**config.mk**
```make
export PLATFORM = ihp-sg13g2
export DESIGN_NAME = hatch_ctrl
export DESIGN_NICKNAME = d
export VERILOG_FILES = /design/src/rtl/hatch_pkg.sv /design/src/rtl/sec_timer.sv /design/src/rtl/hatch_ctrl.sv
export SDC_FILE = /design/constraint.sdc
export NUM_CORES = 1
export LEC_CHECK = 0
export BUFFER_PORTS_ARGS = -buffer_cell sg13g2_buf_2
export CORE_ASPECT_RATIO = 1.25
export CORE_MARGIN = 18
export CORE_UTILIZATION = 45
export CTS_CLUSTER_SIZE = 4
export DETAILED_ROUTE_END_ITERATION = 16
export GPL_TIMING_DRIVEN = 0
export HOLD_SLACK_MARGIN = 0.12
export PLACE_DENSITY = 0.65
export SLEW_MARGIN = 25
export SYNTH_ARGS = -nofsm -noshare
export SYNTH_HDL_FRONTEND = slang
export SYNTH_SLANG_ARGS = --single-unit
```
**constraint.sdc**
```tcl
create_clock -name clk -period 1.64 [get_ports clk]
set_input_delay 0.082 -clock clk [delete_from_list [all_inputs] [get_ports clk]]
set_output_delay 0.082 -clock clk [all_outputs]
set_load 0.01 [all_outputs]
```
**src/rtl/hatch_pkg.sv**
```systemverilog
// Shared types and constants for the egg-hatch game controller.
package hatch_pkg;

  typedef enum logic [1:0] {
    IDLE,
    PLAY,
    HATCHED,
    FAILED
  } state_t;

  localparam int DZ_W   = 5;
  localparam int TIME_W = 6;

  localparam logic [DZ_W-1:0] DZ_HATCHED = 5'd16;

endpackage

```
**src/rtl/sec_timer.sv**
```systemverilog
// Game-second timer: a prescaler divides clk down to seconds and a
// down-counter tracks the seconds left in the round.
module sec_timer
  import hatch_pkg::*;
#(
  parameter int CLK_DIV    = 1000,
  parameter int TIME_LIMIT = 30
) (
  input  logic              clk,
  input  logic              rst_n,
  input  logic              load,
  input  logic              enable,
  output logic [TIME_W-1:0] time_left,
  output logic              expire
);

  localparam int PW = (CLK_DIV > 1) ? $clog2(CLK_DIV) : 1;
  localparam logic [PW-1:0]     PRE_LAST = PW'(CLK_DIV - 1);
  localparam logic [TIME_W-1:0] TL_INIT  = TIME_W'(TIME_LIMIT);

  logic [PW-1:0] prescaler;
  logic          tick;

  // A second elapses on the prescaler terminal count; the last one ends the round.
  assign tick   = enable && (prescaler == PRE_LAST);
  assign expire = tick && (time_left == TIME_W'(1));

  // Prescaler and seconds counter; load restarts the round, counting only while enabled.
  always_ff @(posedge clk or negedge rst_n) begin
    if (!rst_n) begin
      prescaler <= '0;
      time_left <= TL_INIT;
    end else if (load) begin
      prescaler <= '0;
      time_left <= TL_INIT;
    end else if (enable) begin
      if (prescaler == PRE_LAST) begin
        prescaler <= '0;
        if (time_left != '0) begin
          time_left <= time_left - 1'b1;
        end
      end else begin
        prescaler <= prescaler + 1'b1;
      end
    end
  end

endmodule

```
**src/rtl/hatch_ctrl.sv**
```systemverilog
// Egg-hatch game controller: turns debounced taps into egg stages,
// runs the round countdown and strobes dst whenever the display must reload.
module hatch_ctrl
  import hatch_pkg::*;
#(
  parameter int CLK_DIV        = 1000,
  parameter int TAPS_PER_STAGE = 4,
  parameter int TIME_LIMIT     = 30
) (
  input  logic              clk,
  input  logic              rst_n,
  input  logic              btn_start,
  input  logic              btn_tap,
  output logic [DZ_W-1:0]   dz_num,
  output logic              fail,
  output logic              win,
  output logic              dst,
  output logic [TIME_W-1:0] time_left
);

  localparam int CW = $clog2(TAPS_PER_STAGE) + 1;
  localparam logic [CW-1:0] CNT_LAST = CW'(TAPS_PER_STAGE - 1);

  state_t        state;
  logic [CW-1:0] tap_cnt;
  logic          start_ok;
  logic          playing;
  logic          stage_up;
  logic          hatching;
  logic          timer_expire;

  // A start is only honoured outside PLAY; a tap only counts inside PLAY.
  assign playing  = (state == PLAY);
  assign start_ok = btn_start && !playing;
  assign stage_up = playing && btn_tap && (tap_cnt == CNT_LAST);
  assign hatching = stage_up && (dz_num == DZ_HATCHED - 1'b1);

  sec_timer #(
    .CLK_DIV    (CLK_DIV),
    .TIME_LIMIT (TIME_LIMIT)
  ) u_sec_timer (
    .clk       (clk),
    .rst_n     (rst_n),
    .load      (start_ok),
    .enable    (playing),
    .time_left (time_left),
    .expire    (timer_expire)
  );

  // Game FSM with tap/stage counting; a hatching tap beats a same-cycle timeout.
  always_ff @(posedge clk or negedge rst_n) begin
    if (!rst_n) begin
      state   <= IDLE;
      dz_num  <= '0;
      tap_cnt <= '0;
      fail    <= 1'b0;
      win     <= 1'b0;
      dst     <= 1'b0;
    end else begin
      dst <= 1'b0;
      case (state)
        IDLE, HATCHED, FAILED: begin
          if (btn_start) begin
            state   <= PLAY;
            dz_num  <= '0;
            tap_cnt <= '0;
            fail    <= 1'b0;
            win     <= 1'b0;
            dst     <= 1'b1;
          end
        end
        PLAY: begin
          if (hatching) begin
            state   <= HATCHED;
            dz_num  <= DZ_HATCHED;
            tap_cnt <= '0;
            win     <= 1'b1;
            dst     <= 1'b1;
          end else if (timer_expire) begin
            state <= FAILED;
            fail  <= 1'b1;
            dst   <= 1'b1;
          end else if (btn_tap) begin
            if (tap_cnt == CNT_LAST) begin
              tap_cnt <= '0;
              dz_num  <= dz_num + 1'b1;
              dst     <= 1'b1;
            end else begin
              tap_cnt <= tap_cnt + 1'b1;
            end
          end
        end
        default: state <= IDLE;
      endcase
    end
  end

endmodule

```
==> tab_implementation.tex, run 1 <==
\begin{tabular}{lr}
\hline
Metric & Value \\
\hline
\multicolumn{2}{l}{\textbf{STA}} \\
\quad Worst slew margin & 85.99\% \\
\quad Worst Max-Slew Pin Slew & 351.3 ps \\
\quad Achievable frequency & 0.6870 GHz \\
\quad RSZ-0062 raised after global routing & false \\
\quad Skew final & 4.880 ps \\
\quad Share of the clock period used by the worst path & 88.76\% \\
\quad Count of endpoints failing hold in the final timing report & 0 \\
\quad Sum of negative setup slack & 0 ps \\
\quad Slew Viols, Final & 0 \\
\quad Min Clock Period, post-route & 1456 ps \\
\quad Setup Viol. Count Final & 0 \\
\quad Max-fanout violation count & 0 \\
\quad Worst Slack Setup Final & 184.4 ps \\
\multicolumn{2}{l}{\textbf{Drt}} \\
\quad Vias after detailed routing & 1298 \\
\quad Drt via density & 6.240 \\
\quad Post-detailed-route DRC marker count & 0 \\
\quad Drt first pass iters & 4 \\
\quad Sum of Metal3 wire segment lengths after detailed routing & 2032 um \\
\quad Remaining antenna violation count after routing & 0 \\
\quad Initial detailed-routing violation count & 104 \\
\quad WL per Instance & 23.35 um \\
\quad Total Wirelength & 4857 um \\
\quad Metal2 Routed Length & 2753 um \\
\quad Sum of Metal4 wire segment lengths after detailed routing & 71 um \\
\multicolumn{2}{l}{\textbf{Power and ir drop}} \\
\quad Switching Power & 446.2 uW \\
\quad Leak & 0.1791 uW \\
\quad Maximum vdd drop & 0.003747 V \\
\quad Power density of the placed cells & 635.6 nW/um2 \\
\quad Clock power share & 19.2\% \\
\quad Comb power frac & 15.4\% \\
\quad Sequential share of power & 65.4\% \\
\quad Sw frac & 22.76\% \\
\quad Internal Power & 1514 uW \\
\multicolumn{2}{l}{\textbf{Critical path}} \\
\quad Required time at the endpoint of the critical path & 1730 ps \\
\quad WP data arrival & 1550 ps \\
\quad CP max FO & 7 \\
\quad Startpoint-to-endpoint class of the critical path & primary input to flop \\
\quad Kind of capture point of the worst setup path & flop \\
\quad CP startpoint kind & primary input \\
\multicolumn{2}{l}{\textbf{Floorplan}} \\
\quad Number of rows in the core area & 22 \\
\quad Floorplan die area & 12880 um2 \\
\quad Floorplan die height & 122.5 um \\
\quad Std-Cell Core Area & 5708 um2 \\
\quad I/O pin total & 18 \\
\quad Total number of tap cells & 0 \\
\quad Starting Density & 47.17\% \\
\quad Die boundary width & 105.2 um \\
\multicolumn{2}{l}{\textbf{GRT}} \\
\quad Antenna violations before repair & 0 \\
\quad Via count of the first global-routing pass & 1342 \\
\quad Largest net degree at the start of global routing & 9 \\
\quad Total global-route track usage & 5.823\% \\
\quad Global-route congestion overflow total & 0 \\
\quad Wire length of the first global-routing pass & 8143 um \\
\multicolumn{2}{l}{\textbf{Synth}} \\
\quad Largest family of logic cells by synthesized area & simple AND/OR/NAND/NOR gates \\
\quad Top cells by instance count after synthesis & sg13g2\_dfrbpq\_1 (29), sg13g2\_nor2\_1 (22), sg13g2\_inv\_1 (18) \\
\quad Post-synthesis sequential element count & 29 \\
\quad Most instantiated flip-flop cell in the synthesis netlist & sg13g2\_dfrbpq\_1 \\
\quad Warnings from Yosys & 1 \\
\quad Distinct cell type count of the synthesized netlist & 26 \\
\quad Syn Std Cell Area & 2693 um2 \\
\quad Share of the synthesized netlist area taken by xor and xnor gates & 4.313\% \\
\quad Library cell with the highest instance count after synthesis & sg13g2\_dfrbpq\_1 \\
\quad Simple-gate area share of the yosys netlist & 26.82\% \\
\quad Library cell with the largest summed area after synthesis & sg13g2\_dfrbpq\_1 \\
\quad Net count after synthesis & 173 \\
\quad Post-synthesis cell count & 169 \\
\quad Proportion of netlist area held by the largest area contributor & 52.77\% \\
\quad Compound-cell area share of the yosys netlist & 11.38\% \\
\quad Mean post-synth cell area & 15.93 um2 \\
\quad Portion of netlist area occupied by mux cells & 0\% \\
\quad Sequential share of the synthesized area & 52.77\% \\
\quad Largest cells by area after synthesis & sg13g2\_dfrbpq\_1 (53\%), sg13g2\_nor2\_1 (5.9\%), sg13g2\_o21ai\_1 (5.1\%) \\
\multicolumn{2}{l}{\textbf{Job}} \\
\quad Max-cap violations & 0 \\
\multicolumn{2}{l}{\textbf{Clocking}} \\
\quad Root Buffer Master & sg13g2\_buf\_4 \\
\quad Number of clock sinks & 29 \\
\quad Clock buffer depth & 2 \\
\quad Clock Latency Late Sink & 220 ps \\
\quad Number of buffers added by the clock tree synthesis step & 9 \\
\quad Clock slew seen by the registers of the worst setup and hold paths & 40 ps \\
\quad H-tree depth & 3 \\
\quad TritonCTS clock tree & built \\
\multicolumn{2}{l}{\textbf{Finish}} \\
\quad Net count reported at finish & 211 \\
\quad Share of layout cells above drive strength 1 & 13.94\% \\
\quad Number of cells in the finished layout apart from fillers & 208 \\
\quad Antenna fix cells & 0 \\
\quad Synth-to-layout area growth & 14.56\% \\
\multicolumn{2}{l}{\textbf{Place}} \\
\quad Pre-CTS WS & 250.5 ps \\
\quad Buffers on Ports & 17 \\
\quad Final RePlAce weighted congestion & 0.4686 \\
\quad Inst Count DP & 194 \\
\quad Dpl hpwl & 3564 um \\
\multicolumn{2}{l}{\textbf{Outcome}} \\
\quad Result of the run & completed \\
\multicolumn{2}{l}{\textbf{Min path}} \\
\quad Path type of the worst min-delay path & primary input to asynchronous set/reset pin \\
\hline
\end{tabular}
-- kinds of logic after synthesis --
kind of cell / Yosys count
XOR/XNOR: 8
flip-flops: 29
AO/OA/AOI/OAI: 31
AND/OR/NAND/NOR: 79
buffers and inverters: 22
-- power by group through the flow --
| stage | sequential, uW | combinational, uW | clock, uW |
|---|---|---|---|
| after floorplan | 1280 | 178 | 0 |
| after global placement | 1280 | 286 | 0 |
| after detailed placement | 1290 | 303 | 0 |
| after CTS | 1280 | 307 | 388 |
| after global routing | 1300 | 348 | 424 |
| final | 1280 | 303 | 376 |
-- layer usage --
| metal | vias up | global-route usage [%] | share of wire [%] |
|---|---|---|---|
| Metal4 | 0 | 0 | 1.5 |
| Metal5 | - | 0 | 0 |
| Metal1 | 677 | - | - |
| Metal2 | 596 | 15.15 | 57 |
| Metal3 | 25 | 8.790 | 42 |
-- critical path: stages --
cell and delay, ps:
sg13g2_dlygate4sd3_1 340, sg13g2_buf_2 80, sg13g2_nand2_1 120, sg13g2_nor4_2 300, sg13g2_nand4_1 360, sg13g2_nand2_2 170
sg13g2_a21oi_1 90
-- cell type report --
type | instances | area (um2)
fillers | 323 | 2624
flip-flops and latches | 29 | 1421
multi-input cells | 118 | 1145
repair buffers | 27 | 244.9
clock buffers | 9 | 130.6
inverters | 18 | 97.98
plain buffers | 4 | 29.03
clock inverters | 3 | 16.33
-- state kept, by name, indices dropped and copies added, names as in the netlist --
register,flops
u_sec_timer.prescaler,10
u_sec_timer.time_left,6
dz_num,5
tap_cnt,3
state,2
dst,1
fail,1
win,1
-- cells in the final DEF, fill, tap and decap left out, drive strengths merged --
| cell | instances |
|---|---|
| o21ai | 15 |
| nand2 | 12 |
| a22oi | 4 |
| a21oi | 8 |
| xnor2 | 8 |
| nor2 | 22 |
| inv | 21 |
| nor2b | 3 |
| or4 | 1 |
| nor4 | 5 |
| and4 | 1 |
| and3 | 4 |
| nand4 | 5 |
| nand2b | 4 |
| or2 | 2 |
| and2 | 2 |
| a21o | 2 |
| nand3 | 9 |
| dlygate4sd3 | 2 |
| nand3b | 1 |
| a221oi | 2 |
| buf | 38 |
| dfrbpq | 29 |
| nor3 | 8 |
-- per-stage QoR --
| step | instance area (um2) | utilization (%) | total power [uW] | hold slack (ps) |
|---|---|---|---|---|
| 6_report | 3084 | 54.04 | 1960 | 191.4 |
| 5_1_grt | 3084 | 54.04 | 2076 | 173.3 |
| 4_1_cts | 3084 | 54.04 | 1977 | 180.2 |
| 3_5_place_dp | 2905 | 50.89 | 1594 | 271.1 |
| 3_3_place_gp | 2847 | 49.87 | 1569 | 265.1 |
| 2_1_floorplan | 2693 | - | 1457 | 179.0 |
-- final timing paths --
check / from / to / slack, ps / cells after the start
min in group clk: tap_cnt[2]$_DFFE_PN0P_ / tap_cnt[2]$_DFFE_PN0P_ / 280 / 1
min: rst_n / u_sec_timer.time_left[5]$_DFFE_PN0P_ / 190 / 2
min reg2reg: tap_cnt[2]$_DFFE_PN0P_ / tap_cnt[2]$_DFFE_PN0P_ / 280 / 1
max reg2reg: state[1]$_DFFE_PN0P_ / dz_num[2]$_DFFE_PN0P_ / 250 / 5
max in group asynchronous: rst_n / fail$_DFFE_PN0P_ / 880 / 4
max: btn_tap / dz_num[2]$_DFFE_PN0P_ / 180 / 7
-- repair_timing --
item	in CTS	in global routing
gates resized for setup	0	0
endpoints found under the setup margin	0	0
hold endpoints to repair	2	0
setup buffers	0	0
hold buffers	2	0
Note: power is estimated with default switching activity, not from simulation.
==> run 2: changes to the inputs <==
==> constraint.sdc (replaced) <==
create_clock -name clk -period 1.5 [get_ports clk]
set_input_delay 0.075 -clock clk [delete_from_list [all_inputs] [get_ports clk]]
set_output_delay 0.075 -clock clk [all_outputs]
set_load 0.01 [all_outputs]
==> run 2 against run 1 <==
Sequential share of layout area down 0.24 points; final cell count up 0.96%; critical endpoint is now state[0]$_DFFE_PN0P_; register-to-register slack worse by 40 ps; power up 9.2%; combinational power up 9.6%; critical path depth up 1; clock power up 8.2%.
==> tab_implementation.tex, run 2 (synthesis results as in run 1) <==
\begin{tabular}{lr}
\hline
Metric & Value \\
\hline
\multicolumn{2}{l}{\textbf{GRT}} \\
\quad Via count of the first global-routing pass & 1342 \\
\quad Global-route Metal2 utilization & 15.15\% \\
\quad Total global-route track usage & 5.823\% \\
\quad Global Route Metal4 Usage & 0\% \\
\quad Antenna violations before repair & 0 \\
\quad Wire length of the first global-routing pass & 8143 um \\
\quad Largest net degree at the start of global routing & 9 \\
\quad Global-route congestion overflow total & 0 \\
\quad Metal3 track demand over resource & 8.790\% \\
\quad Layer with the highest usage & Metal2 \\
\multicolumn{2}{l}{\textbf{Finish}} \\
\quad Largest register by flop count & u\_sec\_timer.prescaler \\
\quad Antenna fix cells & 0 \\
\quad Filler Cells Inserted & 319 \\
\quad Finished Core Util & 54.32\% \\
\quad Footprint of the multi-input gates & 1145 um2 \\
\quad Registers with the highest flip-flop counts & u\_sec\_timer.prescaler: 10 flops, u\_sec\_timer.time\_left: 6 flops, dz\_num: 5 flops \\
\quad Synth-to-layout area growth & 15.16\% \\
\quad Register cell area after layout & 1421 um2 \\
\quad Most frequent standard cell in the layout excluding fill and tap cells & sg13g2\_dfrbpq\_1 \\
\quad Highest-count cells in the layout ignoring fill and taps & sg13g2\_dfrbpq\_1 (29), sg13g2\_nor2\_1 (22), sg13g2\_inv\_1 (21) \\
\quad Number of flip-flops under the largest register name & 10 \\
\quad Share of layout cells above drive strength 1 & 14.29\% \\
\quad Net count reported at finish & 213 \\
\multicolumn{2}{l}{\textbf{STA}} \\
\quad Setup Viol. Count Final & 0 \\
\quad Worst Max-Slew Pin Slew & 317.8 ps \\
\quad Achievable frequency & 0.7515 GHz \\
\quad Count of endpoints failing hold in the final timing report & 0 \\
\quad RSZ-0062 raised after global routing & false \\
\quad Max-fanout violation count & 0 \\
\quad Slew Viols, Final & 0 \\
\quad Skew final & 4.020 ps \\
\quad Sum of negative setup slack & 0 ps \\
\quad Share of the clock period used by the worst path & 88.71\% \\
\quad Worst slew margin & 87.33\% \\
\quad Min Clock Period, post-route & 1331 ps \\
\multicolumn{2}{l}{\textbf{Clocking}} \\
\quad TritonCTS clock tree & built \\
\quad Clock slew seen by the registers of the worst setup and hold paths & 40 ps \\
\quad Clock buffer depth & 2 \\
\quad Clock Latency Late Sink & 210 ps \\
\quad H-tree depth & 3 \\
\quad Number of buffers added by the clock tree synthesis step & 9 \\
\quad Number of gates resized after CTS & 0 \\
\quad Number of clock sinks & 29 \\
\quad Root Buffer Master & sg13g2\_buf\_4 \\
\multicolumn{2}{l}{\textbf{Floorplan}} \\
\quad Number of rows in the core area & 22 \\
\quad Floorplan die height & 122.5 um \\
\quad Std-Cell Core Area & 5708 um2 \\
\quad Starting Density & 47.17\% \\
\quad Floorplan die area & 12880 um2 \\
\quad Die boundary width & 105.2 um \\
\quad Total number of tap cells & 0 \\
\quad I/O pin total & 18 \\
\multicolumn{2}{l}{\textbf{Critical path}} \\
\quad CP startpoint kind & primary input \\
\quad WP data arrival & 1430 ps \\
\quad Crit path largest cell delay & 340 ps \\
\quad Slowest cell on the critical path & sg13g2\_dlygate4sd3\_1 \\
\quad Startpoint-to-endpoint class of the critical path & primary input to flop \\
\quad Worst setup slack for register-to-register paths & 210 ps \\
\quad Kind of capture point of the worst setup path & flop \\
\quad CP max FO & 7 \\
\quad Cells along the critical path & dlygate4sd3\_1 > buf\_2 > nand2\_1 > nor4\_2 > nand4\_1 > buf\_1 > o21ai\_1 > inv\_1 \\
\quad Required time at the endpoint of the critical path & 1600 ps \\
\multicolumn{2}{l}{\textbf{Drt}} \\
\quad Total Wirelength & 4825 um \\
\quad Drt first pass iters & 4 \\
\quad Remaining antenna violation count after routing & 0 \\
\quad Drt via density & 6.267 \\
\quad WL per Instance & 22.98 um \\
\quad Initial detailed-routing violation count & 103 \\
\quad Metal2 Routed Length & 2669 um \\
\quad Sum of Metal4 wire segment lengths after detailed routing & 141 um \\
\quad Post-detailed-route DRC marker count & 0 \\
\quad Vias after detailed routing & 1316 \\
\quad Sum of Metal3 wire segment lengths after detailed routing & 1999 um \\
\multicolumn{2}{l}{\textbf{Outcome}} \\
\quad Result of the run & completed \\
\multicolumn{2}{l}{\textbf{Place}} \\
\quad Final RePlAce weighted congestion & 0.4686 \\
\quad Dpl hpwl & 3564 um \\
\quad Buffers on Ports & 17 \\
\multicolumn{2}{l}{\textbf{Power and ir drop}} \\
\quad Sw frac & 22.60\% \\
\quad Comb power frac & 15.5\% \\
\quad Sequential share of power & 65.5\% \\
\quad Maximum vdd drop & 0.004054 V \\
\quad Switching Power & 483.6 uW \\
\quad Leak & 0.1787 uW \\
\quad Internal Power & 1656 uW \\
\quad Clock power share & 19.0\% \\
\quad Power density of the placed cells & 690.1 nW/um2 \\
\multicolumn{2}{l}{\textbf{Min path}} \\
\quad Path type of the worst min-delay path & primary input to asynchronous set/reset pin \\
\multicolumn{2}{l}{\textbf{Job}} \\
\quad Max-cap violations & 0 \\
\hline
\end{tabular}
## run 2: final timing paths
kind | start | end | depth (start not counted)
setup / recovery | btn_tap | state[0]$_DFFE_PN0P_ | 8
hold / removal | rst_n | u_sec_timer.time_left[5]$_DFFE_PN0P_ | 2
setup reg to reg | state[0]$_DFFE_PN0P_ | u_sec_timer.prescaler[7]$_DFFE_PN0P_ | 7
hold reg to reg | tap_cnt[2]$_DFFE_PN0P_ | tap_cnt[2]$_DFFE_PN0P_ | 1
max in group asynchronous | rst_n | fail$_DFFE_PN0P_ | 4
min in group clk | tap_cnt[2]$_DFFE_PN0P_ | tap_cnt[2]$_DFFE_PN0P_ | 1
## run 2: timing repair
action / in CTS / in global routing
setup buffers: 0 / 2
hold buffers: 2 / 0
endpoints found under the hold margin: 2 / 0
setup endpoints to repair: 0 / 8
## run 2: per-stage QoR
step	hold slack [ps]	total power [uW]	cells	cell area [um2]	setup WS [ps]
finish	187.7	2140	210	3101	169.3
global route	166.3	2270	210	3101	58.51
CTS	173.2	2162	208	3084	56.40
detailed placement	271.1	1743	194	2905	110.5
global placement	265.1	1715	186	2847	136.4
floorplan	172.0	1593	169	2693	357.0
## run 2: critical path: cells and delay by family
| family | cells | cell delay [ps] |
|---|---|---|
| compound gates | 1 | 50 |
| buf+inv | 4 | 610 |
| simple gates | 3 | 690 |
## run 2: area by class of cell
class	instances	share of cell area [%]
sequential	29	45.82
multi-input combinational	118	36.92
timing repair buffer	29	8.426
clock buffer	9	4.213
inverter	18	3.160
buffer	4	0.9362
clock inverter	3	0.5266
## run 2: power groups by stage
stage | clock network (uW) | logic, uW | registers (uW)
2_1_floorplan | 0 | 195 | 1400
5_1_grt | 464 | 381 | 1430
3_3_place_gp | 0 | 313 | 1400
4_1_cts | 424 | 336 | 1400
6_report | 407 | 332 | 1400
3_5_place_dp | 0 | 331 | 1410
## run 2: routing by layer
metal	up-vias	part of all wire [%]
Metal5	-	0.29
Metal4	3	2.9
Metal3	30	41
Metal2	601	55
Metal1	682	-
==> run 3: changes to the inputs <==
--- a/config.mk
+++ b/config.mk
@@ -5,15 +5,17 @@
 export SDC_FILE = /design/constraint.sdc
 export NUM_CORES = 1
 export LEC_CHECK = 0
-export BUFFER_PORTS_ARGS = -buffer_cell sg13g2_buf_2
+export CELL_PAD_IN_SITES_DETAIL_PLACEMENT = 0
+export CELL_PAD_IN_SITES_GLOBAL_PLACEMENT = 1
 export CORE_ASPECT_RATIO = 1.25
 export CORE_MARGIN = 18
 export CORE_UTILIZATION = 45
 export CTS_CLUSTER_SIZE = 4
 export DETAILED_ROUTE_END_ITERATION = 16
+export DONT_BUFFER_PORTS = 1
 export GPL_TIMING_DRIVEN = 0
 export HOLD_SLACK_MARGIN = 0.12
-export PLACE_DENSITY = 0.65
+export PLACE_DENSITY_LB_ADDON = 0.1
 export SLEW_MARGIN = 25
 export SYNTH_ARGS = -nofsm -noshare
 export SYNTH_HDL_FRONTEND = slang
==> run 3 against run 2 <==
Wire length fell by 0.58%; utilization shrank 2.0 points; setup slack gained 47 ps; global-route usage decreased by 0.35 points; power shrank 2.3%; critical path depth decreased by 1; die area stayed put; final cell count down 6.2%; first-iteration DRC count shrank 28%; sequential share of layout area rose by 1.7 points; combinational power fell by 24%; cell area shrank 3.6%; largest cell class unchanged.
==> tab_implementation.tex, run 3 (synthesis results as in run 1) <==
\begin{tabular}{lr}
\hline
Metric & Value \\
\hline
\multicolumn{2}{l}{\textbf{Finish}} \\
\quad Most frequent standard cell in the layout excluding fill and tap cells & sg13g2\_dfrbpq\_1 \\
\quad Filler Cells Inserted & 326 \\
\quad Highest-count cells in the layout ignoring fill and taps & sg13g2\_dfrbpq\_1 (29), sg13g2\_nor2\_1 (22), sg13g2\_inv\_1 (21) \\
\quad Share of layout cells above drive strength 1 & 7.614\% \\
\quad Antenna fix cells & 0 \\
\quad Largest register by flop count & u\_sec\_timer.prescaler \\
\quad Net count reported at finish & 200 \\
\quad Finished Core Util & 52.35\% \\
\quad Registers with the highest flip-flop counts & u\_sec\_timer.prescaler: 10 flops, u\_sec\_timer.time\_left: 6 flops, dz\_num: 5 flops \\
\quad Number of flip-flops under the largest register name & 10 \\
\quad Synth-to-layout area growth & 10.98\% \\
\quad Number of cells in the finished layout apart from fillers & 197 \\
\multicolumn{2}{l}{\textbf{Critical path}} \\
\quad Kind of capture point of the worst setup path & flop \\
\quad Required time at the endpoint of the critical path & 1600 ps \\
\quad WP data arrival & 1390 ps \\
\quad Worst-case reg-to-reg path depth & 7 \\
\quad R2r endpoint & tap\_cnt[2]\$\_DFFE\_PN0P\_ \\
\quad CP max FO & 7 \\
\quad CP startpoint kind & flop \\
\quad Worst setup slack for register-to-register paths & 220 ps \\
\quad Startpoint-to-endpoint class of the critical path & flop to flop \\
\quad Reg-to-reg critical path startpoint & state[1]\$\_DFFE\_PN0P\_ \\
\multicolumn{2}{l}{\textbf{Power and ir drop}} \\
\quad Maximum vdd drop & 0.006077 V \\
\quad Power density of the placed cells & 699.6 nW/um2 \\
\quad Sw frac & 22.62\% \\
\quad Switching Power & 472.9 uW \\
\quad Leak & 0.1827 uW \\
\quad Clock power share & 19.5\% \\
\quad Comb power frac & 12.1\% \\
\quad Internal Power & 1618 uW \\
\quad Sequential share of power & 68.3\% \\
\multicolumn{2}{l}{\textbf{Drt}} \\
\quad WL per Instance & 24.35 um \\
\quad Remaining antenna violation count after routing & 0 \\
\quad Vias after detailed routing & 1256 \\
\quad Total Wirelength & 4797 um \\
\quad Drt via density & 6.376 \\
\quad Post-detailed-route DRC marker count & 0 \\
\quad Initial detailed-routing violation count & 74 \\
\quad Drt first pass iters & 4 \\
\multicolumn{2}{l}{\textbf{Clocking}} \\
\quad TritonCTS clock tree & built \\
\quad Number of buffers added by the clock tree synthesis step & 9 \\
\quad Clock slew seen by the registers of the worst setup and hold paths & 40 ps \\
\quad Clock Latency Late Sink & 220 ps \\
\quad Number of clock sinks & 29 \\
\quad Clock buffer depth & 2 \\
\quad H-tree depth & 3 \\
\quad Root Buffer Master & sg13g2\_buf\_4 \\
\multicolumn{2}{l}{\textbf{Floorplan}} \\
\quad Floorplan die area & 12880 um2 \\
\quad Starting Density & 47.17\% \\
\quad Die boundary width & 105.2 um \\
\quad Std-Cell Core Area & 5708 um2 \\
\quad I/O pin total & 18 \\
\quad Total number of tap cells & 0 \\
\quad Number of rows in the core area & 22 \\
\quad Floorplan die height & 122.5 um \\
\multicolumn{2}{l}{\textbf{STA}} \\
\quad Max-fanout violation count & 0 \\
\quad Count of endpoints failing hold in the final timing report & 0 \\
\quad Achievable frequency & 0.7791 GHz \\
\quad Sum of negative setup slack & 0 ps \\
\quad Worst slew margin & 86.93\% \\
\quad Skew final & 3.701 ps \\
\quad Setup Viol. Count Final & 0 \\
\quad Min Clock Period, post-route & 1284 ps \\
\quad Share of the clock period used by the worst path & 85.57\% \\
\quad Worst Max-Slew Pin Slew & 327.6 ps \\
\quad Hold WS & 158.7 ps \\
\quad Slew Viols, Final & 0 \\
\quad RSZ-0062 raised after global routing & false \\
\multicolumn{2}{l}{\textbf{Min path}} \\
\quad Path type of the worst min-delay path & primary input to flop \\
\quad Hold depth & 4 \\
\quad Hold path startpoint & btn\_tap \\
\quad WHS Endpoint & tap\_cnt[1]\$\_DFFE\_PN0P\_ \\
\multicolumn{2}{l}{\textbf{Outcome}} \\
\quad Result of the run & completed \\
\multicolumn{2}{l}{\textbf{Place}} \\
\quad Dpl hpwl & 3322 um \\
\quad Final RePlAce weighted congestion & 0.4614 \\
\quad Buffers on Ports & 0 \\
\quad Inst Count DP & 172 \\
\multicolumn{2}{l}{\textbf{GRT}} \\
\quad Global-route congestion overflow total & 0 \\
\quad Via count of the first global-routing pass & 1237 \\
\quad Total global-route track usage & 5.469\% \\
\quad Largest net degree at the start of global routing & 30 \\
\quad Wire length of the first global-routing pass & 7574 um \\
\quad Antenna violations before repair & 0 \\
\multicolumn{2}{l}{\textbf{Job}} \\
\quad Max-cap violations & 0 \\
\hline
\end{tabular}
==> run 3: cell types whose count changed in the layout (fill, tap and decap cells not counted) <==
cell	delta
sg13g2_dlygate4sd3_1	+1
sg13g2_buf_1	+1
sg13g2_buf_2	-15
==> run 3: final cells by class <==
cell class | count | area, um2 | area share [%]
timing repair buffer | 16 | 148.8 | 4.979
clock buffer | 9 | 130.6 | 4.372
inverter | 18 | 97.98 | 3.279
multi-input combinational | 118 | 1145 | 38.31
buffer | 4 | 29.03 | 0.9715
sequential | 29 | 1421 | 47.54
clock inverter | 3 | 16.33 | 0.5464
==> run 3: worst max-delay path: stages (launching register included) <==
cell             delay (ps)
sg13g2_dfrbpq_1         190
sg13g2_nand2b_2         160
sg13g2_nor4_2           310
sg13g2_nand4_1          170
sg13g2_buf_2            120
sg13g2_buf_2             90
sg13g2_a22oi_1           90
sg13g2_nor2b_1           50
==> run 3: worst max-delay path by stage <==
stage               slack, ps            startpoint                                    to  cells after the start
detailed placement         70  state[1]$_DFFE_PN0P_                 dz_num[0]$_DFFE_PN0P_                      5
floorplan                 360  state[1]$_DFFE_PN0P_                 dz_num[0]$_DFFE_PN0P_                      5
finish                    220  state[1]$_DFFE_PN0P_                tap_cnt[2]$_DFFE_PN0P_                      7
CTS                        50  state[1]$_DFFE_PN0P_                 dz_num[0]$_DFFE_PN0P_                      5
global placement          120  state[1]$_DFFE_PN0P_                 dz_num[0]$_DFFE_PN0P_                      5
global route               20  state[0]$_DFFE_PN0P_  u_sec_timer.prescaler[7]$_DFFE_PN0P_                      7
==> run 3: power groups by stage <==
stage	Sequential, uW	Combinational [uW]	Clock [uW]
floorplan	1400	195	0
global placement	1430	221	0
detailed placement	1440	234	0
CTS	1430	250	419
global route	1450	292	452
finish	1430	253	409
==> run 3: metrics by stage <==
| stage | power [uW] | instance area [um2] | setup slack [ps] |
|---|---|---|---|
| 6_report | 2091 | 2988 | 216.4 |
| 5_1_grt | 2194 | 2988 | 22.30 |
| 4_1_cts | 2102 | 2910 | 54.84 |
| 3_5_place_dp | 1676 | 2714 | 66.48 |
| 3_3_place_gp | 1656 | 2693 | 115.1 |
| 2_1_floorplan | 1593 | 2693 | 357.0 |
==> run 3: per-layer routing <==
metal | wire length, um | track usage [%] | up-vias
Metal1 | - | - | 658
Metal2 | 2727 | 13.81 | 561
Metal3 | 1960 | 8.590 | 37
Metal4 | 109 | 0 | 0
Metal5 | 0 | 0 | -
==> run 3: what timing repair did <==
action                                  CTS  global route
hold buffers                              3             0
resized for setup                         0             0
endpoints found under the hold margin    39             0
setup buffers                             0             5
endpoints found under the setup margin    0             7
